**src/rtl/seg_scan_pkg.sv**
```systemverilog
// seg_scan_pkg
// Shared definitions for the 7-segment scan controller:
//   state_t     - scan FSM states (BLANK dead-time slot, SHOW lit slot)
//   SEG_BLANK   - all segments off (active-low)
//   seg_decode  - BCD nibble to active-low {g,f,e,d,c,b,a}; A-F decode to blank
package seg_scan_pkg;

  typedef enum logic {
    BLANK = 1'b0,
    SHOW  = 1'b1
  } state_t;

  localparam logic [6:0] SEG_BLANK = 7'h7F;

  function automatic logic [6:0] seg_decode(input logic [3:0] nibble);
    logic [6:0] pat;
    case (nibble)
      4'd0:    pat = 7'h40;
      4'd1:    pat = 7'h79;
      4'd2:    pat = 7'h24;
      4'd3:    pat = 7'h30;
      4'd4:    pat = 7'h19;
      4'd5:    pat = 7'h12;
      4'd6:    pat = 7'h02;
      4'd7:    pat = 7'h78;
      4'd8:    pat = 7'h00;
      4'd9:    pat = 7'h10;
      default: pat = SEG_BLANK;
    endcase
    return pat;
  endfunction

endpackage

```
**src/rtl/seg_scan_ctrl_tick_gen.sv**
```systemverilog
// seg_tick_gen
// Free-running scan-rate divider. Counts 0..DIV-1 and asserts tick for the
// single cycle in which the count equals DIV-1, then wraps to 0.
// Ports:
//   clk    in   system clock
//   rst_n  in   synchronous active-low reset (count cleared to 0)
//   tick   out  one-cycle pulse every DIV cycles
module seg_tick_gen #(
  parameter int unsigned DIV = 1000
) (
  input  logic clk,
  input  logic rst_n,
  output logic tick
);

  localparam int unsigned     CW       = $clog2(DIV);
  localparam logic [CW-1:0]   CNT_LAST = CW'(DIV - 1);

  logic [CW-1:0] r_cnt;

  always_ff @(posedge clk) begin
    if (!rst_n) begin
      r_cnt <= '0;
    end else if (r_cnt == CNT_LAST) begin
      r_cnt <= '0;
    end else begin
      r_cnt <= r_cnt + CW'(1);
    end
  end

  assign tick = (r_cnt == CNT_LAST);

endmodule

```
**src/rtl/seg_scan_ctrl.sv**
```systemverilog
// seg_scan_ctrl
// Time-multiplexed scan controller for DIGITS common-anode 7-segment digits
// on a shared segment bus. Each digit gets one blank tick (anti-ghosting)
// followed by SHOW_TICKS lit ticks. New value/dp_mask are taken only at the
// frame-end cycle through load_valid/load_ready, so a frame is never torn.
// Optional build macro:
//   SEG_SCAN_LZB_EN - leading-zero blanking (a lit dp stops blanking for
//                     that digit and all lower digits; digit 0 never blanks)
// Ports:
//   clk         in   system clock
//   rst_n       in   synchronous active-low reset
//   load_valid  in   value/dp_mask offered
//   load_ready  out  high only in the frame-end cycle
//   value       in   BCD nibbles, digit i = value[4i+3:4i], digit 0 rightmost
//   dp_mask     in   decimal point per digit, 1 = lit
//   an          out  anode enables, active-low, at most one low
//   seg         out  segments {g,f,e,d,c,b,a}, active-low
//   dp          out  decimal point, active-low
module seg_scan_ctrl
  import seg_scan_pkg::*;
#(
  parameter int unsigned DIGITS     = 4,
  parameter int unsigned DIV        = 1000,
  parameter int unsigned SHOW_TICKS = 3
) (
  input  logic                  clk,
  input  logic                  rst_n,
  input  logic                  load_valid,
  output logic                  load_ready,
  input  logic [4*DIGITS-1:0]   value,
  input  logic [DIGITS-1:0]     dp_mask,
  output logic [DIGITS-1:0]     an,
  output logic [6:0]            seg,
  output logic                  dp
);

  localparam int unsigned   IW        = $clog2(DIGITS);
  localparam int unsigned   SW        = (SHOW_TICKS > 1) ? $clog2(SHOW_TICKS) : 1;
  localparam logic [IW-1:0] IDX_LAST  = IW'(DIGITS - 1);
  localparam logic [SW-1:0] SHOW_LAST = SW'(SHOW_TICKS - 1);

  logic                 w_tick;
  logic                 w_show_done;
  logic [3:0]           w_nib;
  logic                 w_dp_sel;
  logic                 w_lzb_sel;

  state_t               r_state;
  logic [IW-1:0]        r_idx;
  logic [SW-1:0]        r_show_cnt;
  logic [4*DIGITS-1:0]  r_value;
  logic [DIGITS-1:0]    r_dp_mask;
  logic [DIGITS-1:0]    r_an;
  logic [6:0]           r_seg;
  logic                 r_dp;

  seg_tick_gen #(
    .DIV (DIV)
  ) u_tick (
    .clk   (clk),
    .rst_n (rst_n),
    .tick  (w_tick)
  );

  // Last tick of the current SHOW slot; on the top digit this is frame end.
  assign w_show_done = w_tick && (r_state == SHOW) && (r_show_cnt == SHOW_LAST);
  assign load_ready  = w_show_done && (r_idx == IDX_LAST);

  // Per-digit selection of nibble, dp and blanking flag for the active index.
`ifdef SEG_SCAN_LZB_EN
  logic [DIGITS-1:0] w_lzb;
  logic              w_run;

  // Walk from the most significant digit down; the run of blanking survives
  // only while every digit seen so far is zero with its dp off.
  always_comb begin
    w_run = 1'b1;
    w_lzb = '0;
    for (int unsigned j = 0; j < DIGITS; j++) begin
      w_run = w_run & (r_value[4*(DIGITS-1-j) +: 4] == 4'd0)
                    & ~r_dp_mask[DIGITS-1-j];
      w_lzb[DIGITS-1-j] = w_run & (j != DIGITS - 1);
    end
  end
`else
  logic [DIGITS-1:0] w_lzb;
  assign w_lzb = '0;
`endif

  always_comb begin
    w_nib     = '0;
    w_dp_sel  = 1'b0;
    w_lzb_sel = 1'b0;
    for (int unsigned i = 0; i < DIGITS; i++) begin
      if (r_idx == IW'(i)) begin
        w_nib     = r_value[4*i +: 4];
        w_dp_sel  = r_dp_mask[i];
        w_lzb_sel = w_lzb[i];
      end
    end
  end

  // Scan FSM, digit index and shadow registers.
  always_ff @(posedge clk) begin
    if (!rst_n) begin
      r_state    <= BLANK;
      r_idx      <= '0;
      r_show_cnt <= '0;
      r_value    <= '0;
      r_dp_mask  <= '0;
    end else begin
      if (load_ready && load_valid) begin
        r_value   <= value;
        r_dp_mask <= dp_mask;
      end
      if (w_tick) begin
        case (r_state)
          BLANK: begin
            r_state    <= SHOW;
            r_show_cnt <= '0;
          end
          SHOW: begin
            if (r_show_cnt == SHOW_LAST) begin
              r_state    <= BLANK;
              r_show_cnt <= '0;
              r_idx      <= (r_idx == IDX_LAST) ? '0 : r_idx + IW'(1);
            end else begin
              r_show_cnt <= r_show_cnt + SW'(1);
            end
          end
          default: begin
            r_state    <= BLANK;
            r_show_cnt <= '0;
          end
        endcase
      end
    end
  end

  // Output registers: follow the FSM one cycle later.
  always_ff @(posedge clk) begin
    if (!rst_n) begin
      r_an  <= '1;
      r_seg <= SEG_BLANK;
      r_dp  <= 1'b1;
    end else if (r_state == SHOW) begin
      r_an  <= ~(DIGITS'(1) << r_idx);
      r_seg <= w_lzb_sel ? SEG_BLANK : seg_decode(w_nib);
      r_dp  <= ~w_dp_sel;
    end else begin
      r_an  <= '1;
      r_seg <= SEG_BLANK;
      r_dp  <= 1'b1;
    end
  end

  assign an  = r_an;
  assign seg = r_seg;
  assign dp  = r_dp;

endmodule
```
**config.mk**
```make
export PLATFORM = asap7
export DESIGN_NAME = seg_scan_ctrl
export DESIGN_NICKNAME = d
export VERILOG_FILES = /design/src/rtl/seg_scan_pkg.sv /design/src/rtl/seg_scan_ctrl_tick_gen.sv /design/src/rtl/seg_scan_ctrl.sv
export SDC_FILE = /design/constraint.sdc
export NUM_CORES = 1
export LEC_CHECK = 0
export BUFFER_PORTS_ARGS = -buffer_cell BUFx4_ASAP7_75t_R
export CORE_UTILIZATION = 57
export CORNER = TC
export DETAILED_ROUTE_END_ITERATION = 10
export MAX_ROUTING_LAYER = M5
export PLACE_DENSITY = 0.84
export SYNTH_ARGS = -nofsm -noshare
export SYNTH_HDL_FRONTEND = slang
export SYNTH_SLANG_ARGS = --single-unit
```
**constraint.sdc**
```tcl
# times in ps, capacitances in fF
create_clock -name clk -period 360 [get_ports clk]
set_input_delay 18 -clock clk [delete_from_list [all_inputs] [get_ports clk]]
set_output_delay 18 -clock clk [all_outputs]
set_load 2 [all_outputs]
```
# Word level (Yosys, flattened, before mapping)
# Memory sizes are Yosys's and may differ from the RTL's. A register that Yosys moved wholly into a read port is not among the register bits.
# Index checks and enable logic that the tools add are counted.
[classes] n_mux=13 mul=0 n_lt_le_gt_ge=0 n_addsub=3 shift=1 bitwise=4 n_div=0 eq_ne=5 reduce_logical=9
[op_table] operator="$mux 4" count=4
[op_table] operator="$add 10x1->10 const B" count=1
[op_table] operator="$eq 10x10->1 const B" count=1
[op_table] operator="$eq 2x2->1 const B" count=3
[op_table] operator="$mux 1" count=5
[op_table] operator="$add 2x1->2 const B" count=2
[op_table] operator="$logic_and 1x1->1" count=4
[op_table] operator="$mux 2" count=2
[op_table] operator="$not 4->4" count=1
[op_table] operator="$pmux 2 s2" count=1
[op_table] operator="$shl 1x2->4 const A" count=1
[op_table] operator="$not 1->1" count=3
[op_table] operator="$reduce_and 3->1" count=1
[op_table] operator="$eq 2x1->1 const B" count=1
[op_table] operator="$logic_not 2->1" count=1
[op_table] operator="$pmux 1 s2" count=1
[op_table] operator="$reduce_and 2->1" count=1
[op_table] operator="$reduce_or 2->1" count=1
[op_table] operator="$logic_not 1->1" count=1
[word_totals] n_memories=1 mem_bits_ro=112 register_bits=40 latch_bits=0 mem_bits_rw=0 word_cells=44 in_bits=23 out_inout_bits=13
[mem_list] memory="(name not given)" depth=16 word_bits=7 read_ports=1 rd_clocked_by_memory_dff=1 write_ports=0 line_no="seg_scan_pkg.sv:17" source="case (nibble)"

# Longest topological paths before layout
# Gate-level depths: netlist of run 1.
[logic_depth] word_depth=6 mapped_depth=7 ltp_nobuf=5

# Hierarchy
# Synthesis of run 1 repeated with hierarchy kept, for this count alone.
[unflattened] cells_unflattened=232 area_unflattened_um2=30.545
[by_module_without_submodules] mod="seg_scan_ctrl" instances=1 cells_each=187 area_each_um2=24.232
[by_module_without_submodules] mod="seg_tick_gen" instances=1 cells_each=45 area_each_um2=6.313

# Worst setup path before layout of run 1
# No wires, ideal clock.
[synth_path] path_kind="register -> register" start="register u_tick.r_cnt[0]" end="register r_value[8]" t_arrival_ps=307.9 period_less_slack_ps=328.0 stages_incl_launch_ff=8 setup_slack_ps=32.0 setup_time_ps=20.1 n_path_buf=2 required_ps=339.9 cell_sequence="DFFHQNx1 -> OR3x1 -> OR5x1 -> BUFx6f -> OR5x1 -> BUFx6f -> NAND2x1 -> OA211x2"
[synth_between] elab_chain_cells=5
[synth_lines] element="start, declared" line_no="seg_scan_ctrl_tick_gen.sv:19" source="logic [CW-1:0] r_cnt;"
[synth_lines] element="start signal, assigned" line_no="seg_scan_ctrl_tick_gen.sv:27" source="r_cnt <= r_cnt + CW'(1);"
[synth_lines] element="$eq 10x10->1" line_no="seg_scan_ctrl_tick_gen.sv:31" source="assign tick = (r_cnt == CNT_LAST);"
[synth_lines] element="$logic_and 1x1->1 (2 in a row)" line_no="seg_scan_ctrl.sv:66" source="assign w_show_done = w_tick && (r_state == SHOW) && (r_show_cnt == SHOW_LAST);"
[synth_lines] element="$logic_and 1x1->1" line_no="seg_scan_ctrl.sv:67" source="assign load_ready = w_show_done && (r_idx == IDX_LAST);"
[synth_lines] element="$logic_and 1x1->1" line_no="seg_scan_ctrl.sv:112" source="if (load_ready && load_valid) begin"
[synth_lines] element="end signal, assigned" line_no="seg_scan_ctrl.sv:113" source="r_value <= value;"
[synth_lines] element="end, declared" line_no="seg_scan_ctrl.sv:51" source="logic [4*DIGITS-1:0] r_value;"
# Every way passes these cells.
# A chain may end at the register's enable or synchronous reset.

# Worst setup path after layout of run 1
[layout_path] start="register u_tick.r_cnt[0]" end="output load_ready"
[layout_between] elab_chain_cells=4
[layout_lines] element="$eq 10x10->1" line_no="seg_scan_ctrl_tick_gen.sv:31"
[layout_lines] element="$logic_and 1x1->1 (2 in a row)" line_no="seg_scan_ctrl.sv:66"
[layout_lines] element="$logic_and 1x1->1" line_no="seg_scan_ctrl.sv:67"
[layout_lines] element="end, declared" line_no="seg_scan_ctrl.sv:29" source="output logic load_ready,"
# Every way passes these cells.

==> results of run 1 <==
[state kept, by name, indices dropped and copies added, names as in the netlist, 2 cells and up]
signal,count
an,4
r_dp_mask,4
r_idx,2
r_show_cnt,2
r_value,16
seg,7
u_tick.r_cnt,10
[worst min path at each step]
| stage | from | end | slack [ps] |
|---|---|---|---|
| 2_1_floorplan | dp_mask[0] | r_dp_mask[0] | 37 |
| 3_3_place_gp | value[11] | r_value[11] | 61 |
| 3_5_place_dp | value[7] | r_value[7] | 61 |
| 4_1_cts | rst_n | r_state | 0.5 |
| 5_1_grt | value[5] | r_value[5] | 7 |
| 6_report | value[5] | r_value[5] | 11 |
[metrics by stage]
step           power, mW  hold slack [ps]  util [%]  worst slack [ps]  std cells
2_1_floorplan      0.166             37.4         -              32.0        233
3_3_place_gp       0.172             61.2      66.2              46.0        313
3_5_place_dp       0.172             61.3      66.2              40.9        313
4_1_cts            0.270            0.534      70.9              11.8        341
5_1_grt            0.275             6.85      71.0              1.91        342
6_report           0.269             10.7      71.0              13.7        342
[where the power goes]
| part | leakage, nW | switching [mW] | total [mW] | internal [mW] |
|---|---|---|---|---|
| sequential | 10.2 | 0.00105 | 0.155 | 0.154 |
| clock | 1.33 | 0.0488 | 0.100 | 0.0517 |
| combinational | 27.1 | 0.00406 | 0.0141 | 0.0100 |
[cell type report]
type                       instances  area [um^2]
timing repair buffer              60         5.51
fill                             256         15.5
tap                               54         1.57
clock buffer                       8         1.04
inverter                          28         1.22
sequential                        47         13.7
multi-input combinational        145         15.0
[tightest hold or removal path, stage by stage]
cell and delay, ps:
BUFx2_ASAP7_75t_R 15, BUFx4_ASAP7_75t_R 24, OA211x2_ASAP7_75t_R 30
[metal layers]
layer  global-route usage [%]  wire length (um)
M2                       15.2               191
M5                       2.43                17
M4                       3.21                47
M3                       13.7               229
M6                          -                 0
M7                          -                 0
[cells in the final DEF, fill, tap and decap left out, types with 3 or more instances in the layout]
master	Yosys	final
AOI211x1_ASAP7_75t_R	3	3
BUFx4_ASAP7_75t_R	0	35
AND3x1_ASAP7_75t_R	12	12
OA21x2_ASAP7_75t_R	3	3
AO211x2_ASAP7_75t_R	3	3
NOR2x1_ASAP7_75t_R	5	5
OA211x2_ASAP7_75t_R	28	28
OR3x1_ASAP7_75t_R	9	9
OR2x2_ASAP7_75t_R	7	7
AND2x2_ASAP7_75t_R	10	10
BUFx2_ASAP7_75t_R	8	26
OAI21x1_ASAP7_75t_R	3	3
DFFHQNx1_ASAP7_75t_R	47	47
NAND2x1_ASAP7_75t_R	37	37
BUFx3_ASAP7_75t_R	2	3
AO21x1_ASAP7_75t_R	8	8
OR4x1_ASAP7_75t_R	7	7
INVx1_ASAP7_75t_R	28	28
[cells by family (layout without fill, tap and decap cells)]
logic type,count (synthesis),count (layout)
compound gates,51,51
xor+xnor,4,4
buf+inv,41,96
flops,47,47
simple gates,90,90
==> tab_implementation.tex, run 1 <==
\begin{tabular}{lr}
\hline
Metric & Value \\
\hline
\multicolumn{2}{l}{\textbf{Power}} \\
Power density over the cells & 7090 nW/um\^{}2 \\
Worst IR drop on VDD & 0.00174 V \\
LEAKAGE & 38.7 nW \\
\multicolumn{2}{l}{\textbf{Detailed routing}} \\
Initial DRC Count & 50 \\
Wirelength per Cell & 1.42 um \\
Post-DR vias/cell & 6.18 \\
DRC violation count after routing & 0 \\
Total iterations of the first detailed-routing run & 3 \\
Post-DRT Antenna Nets & 0 \\
Final wirelength & 485 um \\
Total number of vias & 2115 \\
\multicolumn{2}{l}{\textbf{Final layout}} \\
Diode insertion count for antenna repair & 0 \\
Area grow syn2layout & 22.3\% \\
Fin area & 38.0 um\^{}2 \\
Fraction of final layout cells with drive strength greater than 1 & 42.7\% \\
Number of nets at the end of the flow & 310 \\
\multicolumn{2}{l}{\textbf{Timing}} \\
Worst Max-Slew Pin Slew & 76.7 ps \\
Fin. max-slew vios & 0 \\
Setup repair after global routing missed its margin & no \\
Setup violators final & 0 \\
Final critical-path share of the clock period & 96.2\% \\
Max Clock Freq & 2890 MHz \\
Max-Slew Margin vs Limit & 76.0\% \\
Number of endpoints with negative hold slack in the final report & 0 \\
Time the final worst path needs with I/O delays and setup & 346 ps \\
Total negative slack for setup checks & 0 ps \\
Worst setup skew after layout & 5.31 ps \\
\multicolumn{2}{l}{\textbf{Placement}} \\
Number of buffers added on ports & 35 \\
HPWL after detailed placement & 329 um \\
Final estimated routing congestion in global placement & 0.538 \\
Area after detailed placement & 35.5 um\^{}2 \\
\multicolumn{2}{l}{\textbf{Floorplanning}} \\
Die boundary width & 9.39 um \\
Starting utilization of the core area & 58.1\% \\
Overall die height & 9.39 um \\
Core outline area & 53.5 um\^{}2 \\
Ports placed on the boundary & 36 \\
Number of core rows & 27 \\
Total die area & 88.1 um\^{}2 \\
\multicolumn{2}{l}{\textbf{Clock network}} \\
Clock Pin Slew Worst Setup and Hold Paths & 42 ps \\
Number of sinks driven by the clock tree & 47 \\
Clock tree from TritonCTS & built \\
Number of clock buffers inserted by TritonCTS & 5 \\
Later-pin clock latency in the skew report & 56 ps \\
Postcts setup bufs & 0 \\
CTS max path bufs & 2 \\
H-Tree Level Count & 2 \\
Root Driver & BUFx2\_ASAP7\_75t\_R \\
Number of buffers inserted by hold repair at cts & 20 \\
Post-cts gate resize count & 0 \\
\multicolumn{2}{l}{\textbf{Global route}} \\
Total overflow reported by the global router & 0 \\
Global-route wire length before repair & 828 um \\
Number of global-route vias before repair & 1964 \\
Largest net degree at the start of global routing & 41 \\
GR Util All Layers & 9.20\% \\
\multicolumn{2}{l}{\textbf{Logic synthesis}} \\
Post-synthesis compound-gate area fraction & 20.2\% \\
Proportion of synthesized chip area in sequential cells & 44.1\% \\
Xor-xnor portion of the synthesized cell area & 2.06\% \\
Async set-reset flop share out of synthesis & 0\% \\
Synthesized area per cell & 0.133 um\^{}2 \\
Number of storage elements in the synthesis netlist & 47 \\
Unique cell type count in the Yosys netlist & 24 \\
Most instantiated cells after synthesis & DFFHQNx1\_ASAP7\_75t\_R (47), NAND2x1\_ASAP7\_75t\_R (37), INVx1\_ASAP7\_75t\_R (28), OA211x2\_ASAP7\_75t\_R (28), AND3x1\_ASAP7\_75t\_R (12) \\
Dominant cells by area after synthesis & DFFHQNx1\_ASAP7\_75t\_R (44\%), OA211x2\_ASAP7\_75t\_R (11\%), NAND2x1\_ASAP7\_75t\_R (10\%), INVx1\_ASAP7\_75t\_R (3.9\%), AND3x1\_ASAP7\_75t\_R (3.4\%) \\
Yosys top cell area share & 44.1\% \\
Simple logic cell fraction of the synthesized area & 25.9\% \\
Synth area leader & DFFHQNx1\_ASAP7\_75t\_R \\
Adder and majority cell fraction of the synthesized area & 0\% \\
Primary flip-flop cell chosen by synthesis mapping & DFFHQNx1\_ASAP7\_75t\_R \\
Synthesized Nets & 256 \\
Dominant cell by count in the synthesized netlist & DFFHQNx1\_ASAP7\_75t\_R \\
Post-Synthesis Cells & 233 \\
Main combinational cell family by area after synthesis & simple AND/OR/NAND/NOR gates \\
Ys Warns & 1 \\
Cell area after technology mapping & 31.1 um\^{}2 \\
\multicolumn{2}{l}{\textbf{Worst setup path}} \\
Critical path startpoint category & flip-flop \\
R2r startpoint & u\_tick.r\_cnt[0] \\
Worst reg2reg endpoint & r\_dp\_mask[2] \\
Crit Path Category & reg2out \\
Required time reported for the critical path endpoint & 342 ps \\
Ordered cell list for the critical path & OR3x1 > OR5x1 > BUFx3 > OR4x1 > INVx1 > BUFx4 \\
CP Buf/Inv Count & 3 \\
Startpoint of the worst setup timing path & u\_tick.r\_cnt[0] \\
Critical path depth in cells & 6 \\
Reg-to-reg setup timing slack & 29 ps \\
Endpoint arrival time on the critical path & 328 ps \\
Reg2reg path depth & 6 \\
Nature of the critical path endpoint & primary output \\
Maximum single-stage delay on the critical path & 74 ps \\
Top Family by Delay on Critical Path & simple AND/OR/NAND/NOR gates \\
Peak fanout along the critical path & 9 \\
Worst path slowest cell & DFFHQNx1\_ASAP7\_75t\_R \\
Critical Path Sink & load\_ready \\
\multicolumn{2}{l}{\textbf{Min path}} \\
Hold Path Cell Cnt & 3 \\
Type of the tightest min-delay check & in2reg \\
\multicolumn{2}{l}{\textbf{Outcome}} \\
Result of the run & completed \\
\multicolumn{2}{l}{\textbf{Run}} \\
Number of maximum-capacitance violations & 0 \\
\hline
\end{tabular}
Note: power is estimated with default switching activity, not from simulation.
==> run 2, diff against run 1 <==
--- a/config.mk
+++ b/config.mk
@@ -6,6 +6,7 @@
 export NUM_CORES = 1
 export LEC_CHECK = 0
 export BUFFER_PORTS_ARGS = -buffer_cell BUFx4_ASAP7_75t_R
+export CORE_ASPECT_RATIO = 0.7
 export CORE_UTILIZATION = 57
 export CORNER = TC
 export DETAILED_ROUTE_END_ITERATION = 10
==> run 2 against run 1 <==
Critical path depth did not move. Count of clock-buffer cells in the layout fell by 2. Fmax fell by 0.37%. Critical endpoint unchanged. Largest cell class unchanged. Highest routed layer unchanged.
==> tab_implementation.tex, run 2 (synthesized netlist as in run 1, its figures left out) <==
\begin{tabular}{lr}
\hline
Metric & Value \\
\hline
\multicolumn{2}{l}{\textbf{Power}} \\
Net switching power & 54.3 uW (+0.73\%) \\
Sequential share of power & 65.2\% (+7.7 points) \\
Combinational fraction of design power & 5.9\% (+0.7 points) \\
Cell-internal power & 183 uW (-15\%) \\
Worst IR drop on VDD & 0.00281 V (+61\%) \\
Switching fraction of total power & 22.9\% (+2.9 points) \\
Power share of the clock group & 28.8\% (-8.5 points) \\
Power density over the cells & 6370 nW/um\^{}2 (-10\%) \\
LEAKAGE & 37.9 nW (-2.0\%) \\
\multicolumn{2}{l}{\textbf{Detailed routing}} \\
Total iterations of the first detailed-routing run & 4 (+1) \\
Wirelength per Cell & 1.44 um (+1.5\%) \\
Final wirelength & 478 um (-1.4\%) \\
Post-DR vias/cell & 6.32 (+2.1\%) \\
Post-DRT Antenna Nets & 0 (unchanged) \\
Total number of vias & 2097 (-0.85\%) \\
Initial DRC Count & 58 (+16\%) \\
DRC violation count after routing & 0 (unchanged) \\
\multicolumn{2}{l}{\textbf{Timing}} \\
Worst setup skew after layout & 5.40 ps (+0.0963 ps) \\
Total negative slack for setup checks & 0 ps (unchanged) \\
Number of endpoints with negative hold slack in the final report & 0 (unchanged) \\
Final Worst Setup Slack & 12.5 ps (-1.29 ps) \\
Max Clock Freq & 2880 MHz (-0.37\%) \\
Setup repair after global routing missed its margin & no \\
Final critical-path share of the clock period & 96.5\% (+0.36 points) \\
Fin. max-slew vios & 0 (unchanged) \\
Time the final worst path needs with I/O delays and setup & 348 ps (+1.29 ps) \\
Setup violators final & 0 (unchanged) \\
Worst Max-Slew Pin Slew & 73.1 ps (-3.64 ps) \\
Max-Slew Margin vs Limit & 77.2\% (+1.1 points) \\
\multicolumn{2}{l}{\textbf{Final layout}} \\
Fraction of final layout cells with drive strength greater than 1 & 42.7\% (unchanged) \\
Leading cell types in the layout, fill and taps excluded & DFFHQNx1\_ASAP7\_75t\_R (47), NAND2x1\_ASAP7\_75t\_R (37), BUFx4\_ASAP7\_75t\_R (35), INVx1\_ASAP7\_75t\_R (28), OA211x2\_ASAP7\_75t\_R (28) \\
Largest Register & r\_value \\
Area grow syn2layout & 19.9\% \\
Diode insertion count for antenna repair & 0 (unchanged) \\
Number of nets at the end of the flow & 310 (unchanged) \\
Max FFs per register & 16 (unchanged) \\
Most common cell after layout, fill and taps aside & DFFHQNx1\_ASAP7\_75t\_R \\
\multicolumn{2}{l}{\textbf{Min path}} \\
Type of the tightest min-delay check & in2reg \\
Hold Path Cell Cnt & 3 (unchanged) \\
Start point of the worst hold path & dp\_mask[1] \\
\multicolumn{2}{l}{\textbf{Worst setup path}} \\
Startpoint of the worst setup timing path & u\_tick.r\_cnt[0] \\
Maximum single-stage delay on the critical path & 75 ps (about the same) \\
Crit Path Category & reg2out \\
Required time reported for the critical path endpoint & 342 ps (about the same) \\
Worst path slowest cell & DFFHQNx1\_ASAP7\_75t\_R \\
Ordered cell list for the critical path & OR3x1 > OR5x1 > BUFx3 > OR4x1 > INVx1 > BUFx4 \\
Reg2reg path depth & 6 (unchanged) \\
Peak fanout along the critical path & 9 (unchanged) \\
Endpoint arrival time on the critical path & 330 ps (about the same) \\
Top Family by Delay on Critical Path & simple AND/OR/NAND/NOR gates \\
Critical path startpoint category & flip-flop \\
Critical path depth in cells & 6 (unchanged) \\
R2r startpoint & u\_tick.r\_cnt[0] \\
CP Buf/Inv Count & 3 (unchanged) \\
Nature of the critical path endpoint & primary output \\
\multicolumn{2}{l}{\textbf{Global route}} \\
Number of global-route vias before repair & 1831 (-6.8\%) \\
GR Util All Layers & 9.11\% (-0.088 points) \\
M4 capacity usage during global routing & 2.73\% (-0.48 points) \\
Total overflow reported by the global router & 0 (unchanged) \\
Largest net degree at the start of global routing & 41 (unchanged) \\
M2 track demand over resource & 17.3\% (+2.1 points) \\
M3 track demand over resource & 11.9\% (-1.8 points) \\
Global-route wire length before repair & 793 um (-4.2\%) \\
Most Crowded Layer GR & M2 \\
\multicolumn{2}{l}{\textbf{Clock network}} \\
Number of clock buffers inserted by TritonCTS & 5 (unchanged) \\
CTS max path bufs & 2 (unchanged) \\
Clock tree from TritonCTS & built \\
Root Driver & BUFx2\_ASAP7\_75t\_R \\
Later-pin clock latency in the skew report & 56 ps (about the same) \\
H-Tree Level Count & 2 (unchanged) \\
Number of sinks driven by the clock tree & 47 (unchanged) \\
Clock Pin Slew Worst Setup and Hold Paths & 43 ps (about the same) \\
\multicolumn{2}{l}{\textbf{Placement}} \\
Number of buffers added on ports & 35 (unchanged) \\
Final estimated routing congestion in global placement & 0.601 (+12\%) \\
HPWL after detailed placement & 331 um (+0.58\%) \\
Pre-CTS setup slack & 39.5 ps (-1.46 ps) \\
\multicolumn{2}{l}{\textbf{Floorplanning}} \\
Starting utilization of the core area & 59.5\% (+1.4 points) \\
Overall die height & 8.18 um (-13\%) \\
Core outline area & 52.3 um\^{}2 (-2.3\%) \\
Total die area & 88.6 um\^{}2 (+0.54\%) \\
Die boundary width & 10.8 um (+15\%) \\
Number of core rows & 22 (-19\%) \\
Ports placed on the boundary & 36 (unchanged) \\
\multicolumn{2}{l}{\textbf{Run}} \\
Number of maximum-capacitance violations & 0 (unchanged) \\
\multicolumn{2}{l}{\textbf{Outcome}} \\
Result of the run & completed \\
\hline
\end{tabular}
-- run 2: worst reg2reg max path, delay by kind of cell (launching register included) --
| family | cells | stage delay (ps) |
|---|---|---|
| buffers and inverters | 1 | 33 |
| AND/OR/NAND/NOR | 4 | 180 |
| flip-flops | 1 | 75 |
| AO/OA/AOI/OAI | 1 | 29 |
-- run 2: timing repair --
item,4_1_cts,5_1_grt
setup buffers,0,0
hold buffers,20,1
gates resized for setup,0,0
endpoints found under the hold margin,20,3
-- run 2: final timing paths --
| kind | slack, ps | endpoint |
|---|---|---|
| max | 12 | load_ready |
| min | 10 | r_dp_mask[1] |
| max reg2reg | 33 | r_value[5] |
| min reg2reg | 69 | u_tick.r_cnt[8] |
-- run 2: layout make-up --
type                            instances  area (um^2)
Timing Repair Buffer                   60         5.51
Inverter                               28         1.22
Clock buffer                            6        0.437
Fill cell                             275         15.0
Clock inverter                          2        0.146
Tap cell                               44         1.28
Multi-Input combinational cell        145         15.0
Sequential cell                        47         13.7
-- run 2: power by group through the flow --
stage / clock [mW] / sequential (mW) / combinational [mW]
after detailed placement: 0 / 0.162 / 0.0103
after CTS: 0.0690 / 0.155 / 0.0139
final: 0.0684 / 0.155 / 0.0141
after global placement: 0 / 0.162 / 0.0102
after global routing: 0.0736 / 0.155 / 0.0147
after floorplan: 0 / 0.162 / 0.00373
-- run 2: routing by layer --
metal / routed length (um) / share of wire [%]
M7: 0 / 0
M6: 0 / 0
M5: 18 / 3.8
M4: 40 / 8.4
M3: 205 / 43
M2: 213 / 45
-- run 2: stage by stage --
stage | total power [mW] | std cells | hold slack (ps) | cell area [um^2] | util, %
after detailed placement | 0.172 | 303 | 61.3 | 35.2 | 67.3
after CTS | 0.238 | 331 | 0.856 | 37.2 | 71.2
final | 0.237 | 332 | 10.2 | 37.3 | 71.3
after global placement | 0.172 | 303 | 61.2 | 35.2 | 67.3
after global routing | 0.243 | 332 | 6.05 | 37.3 | 71.3
after floorplan | 0.166 | 233 | 37.4 | 31.1 | -
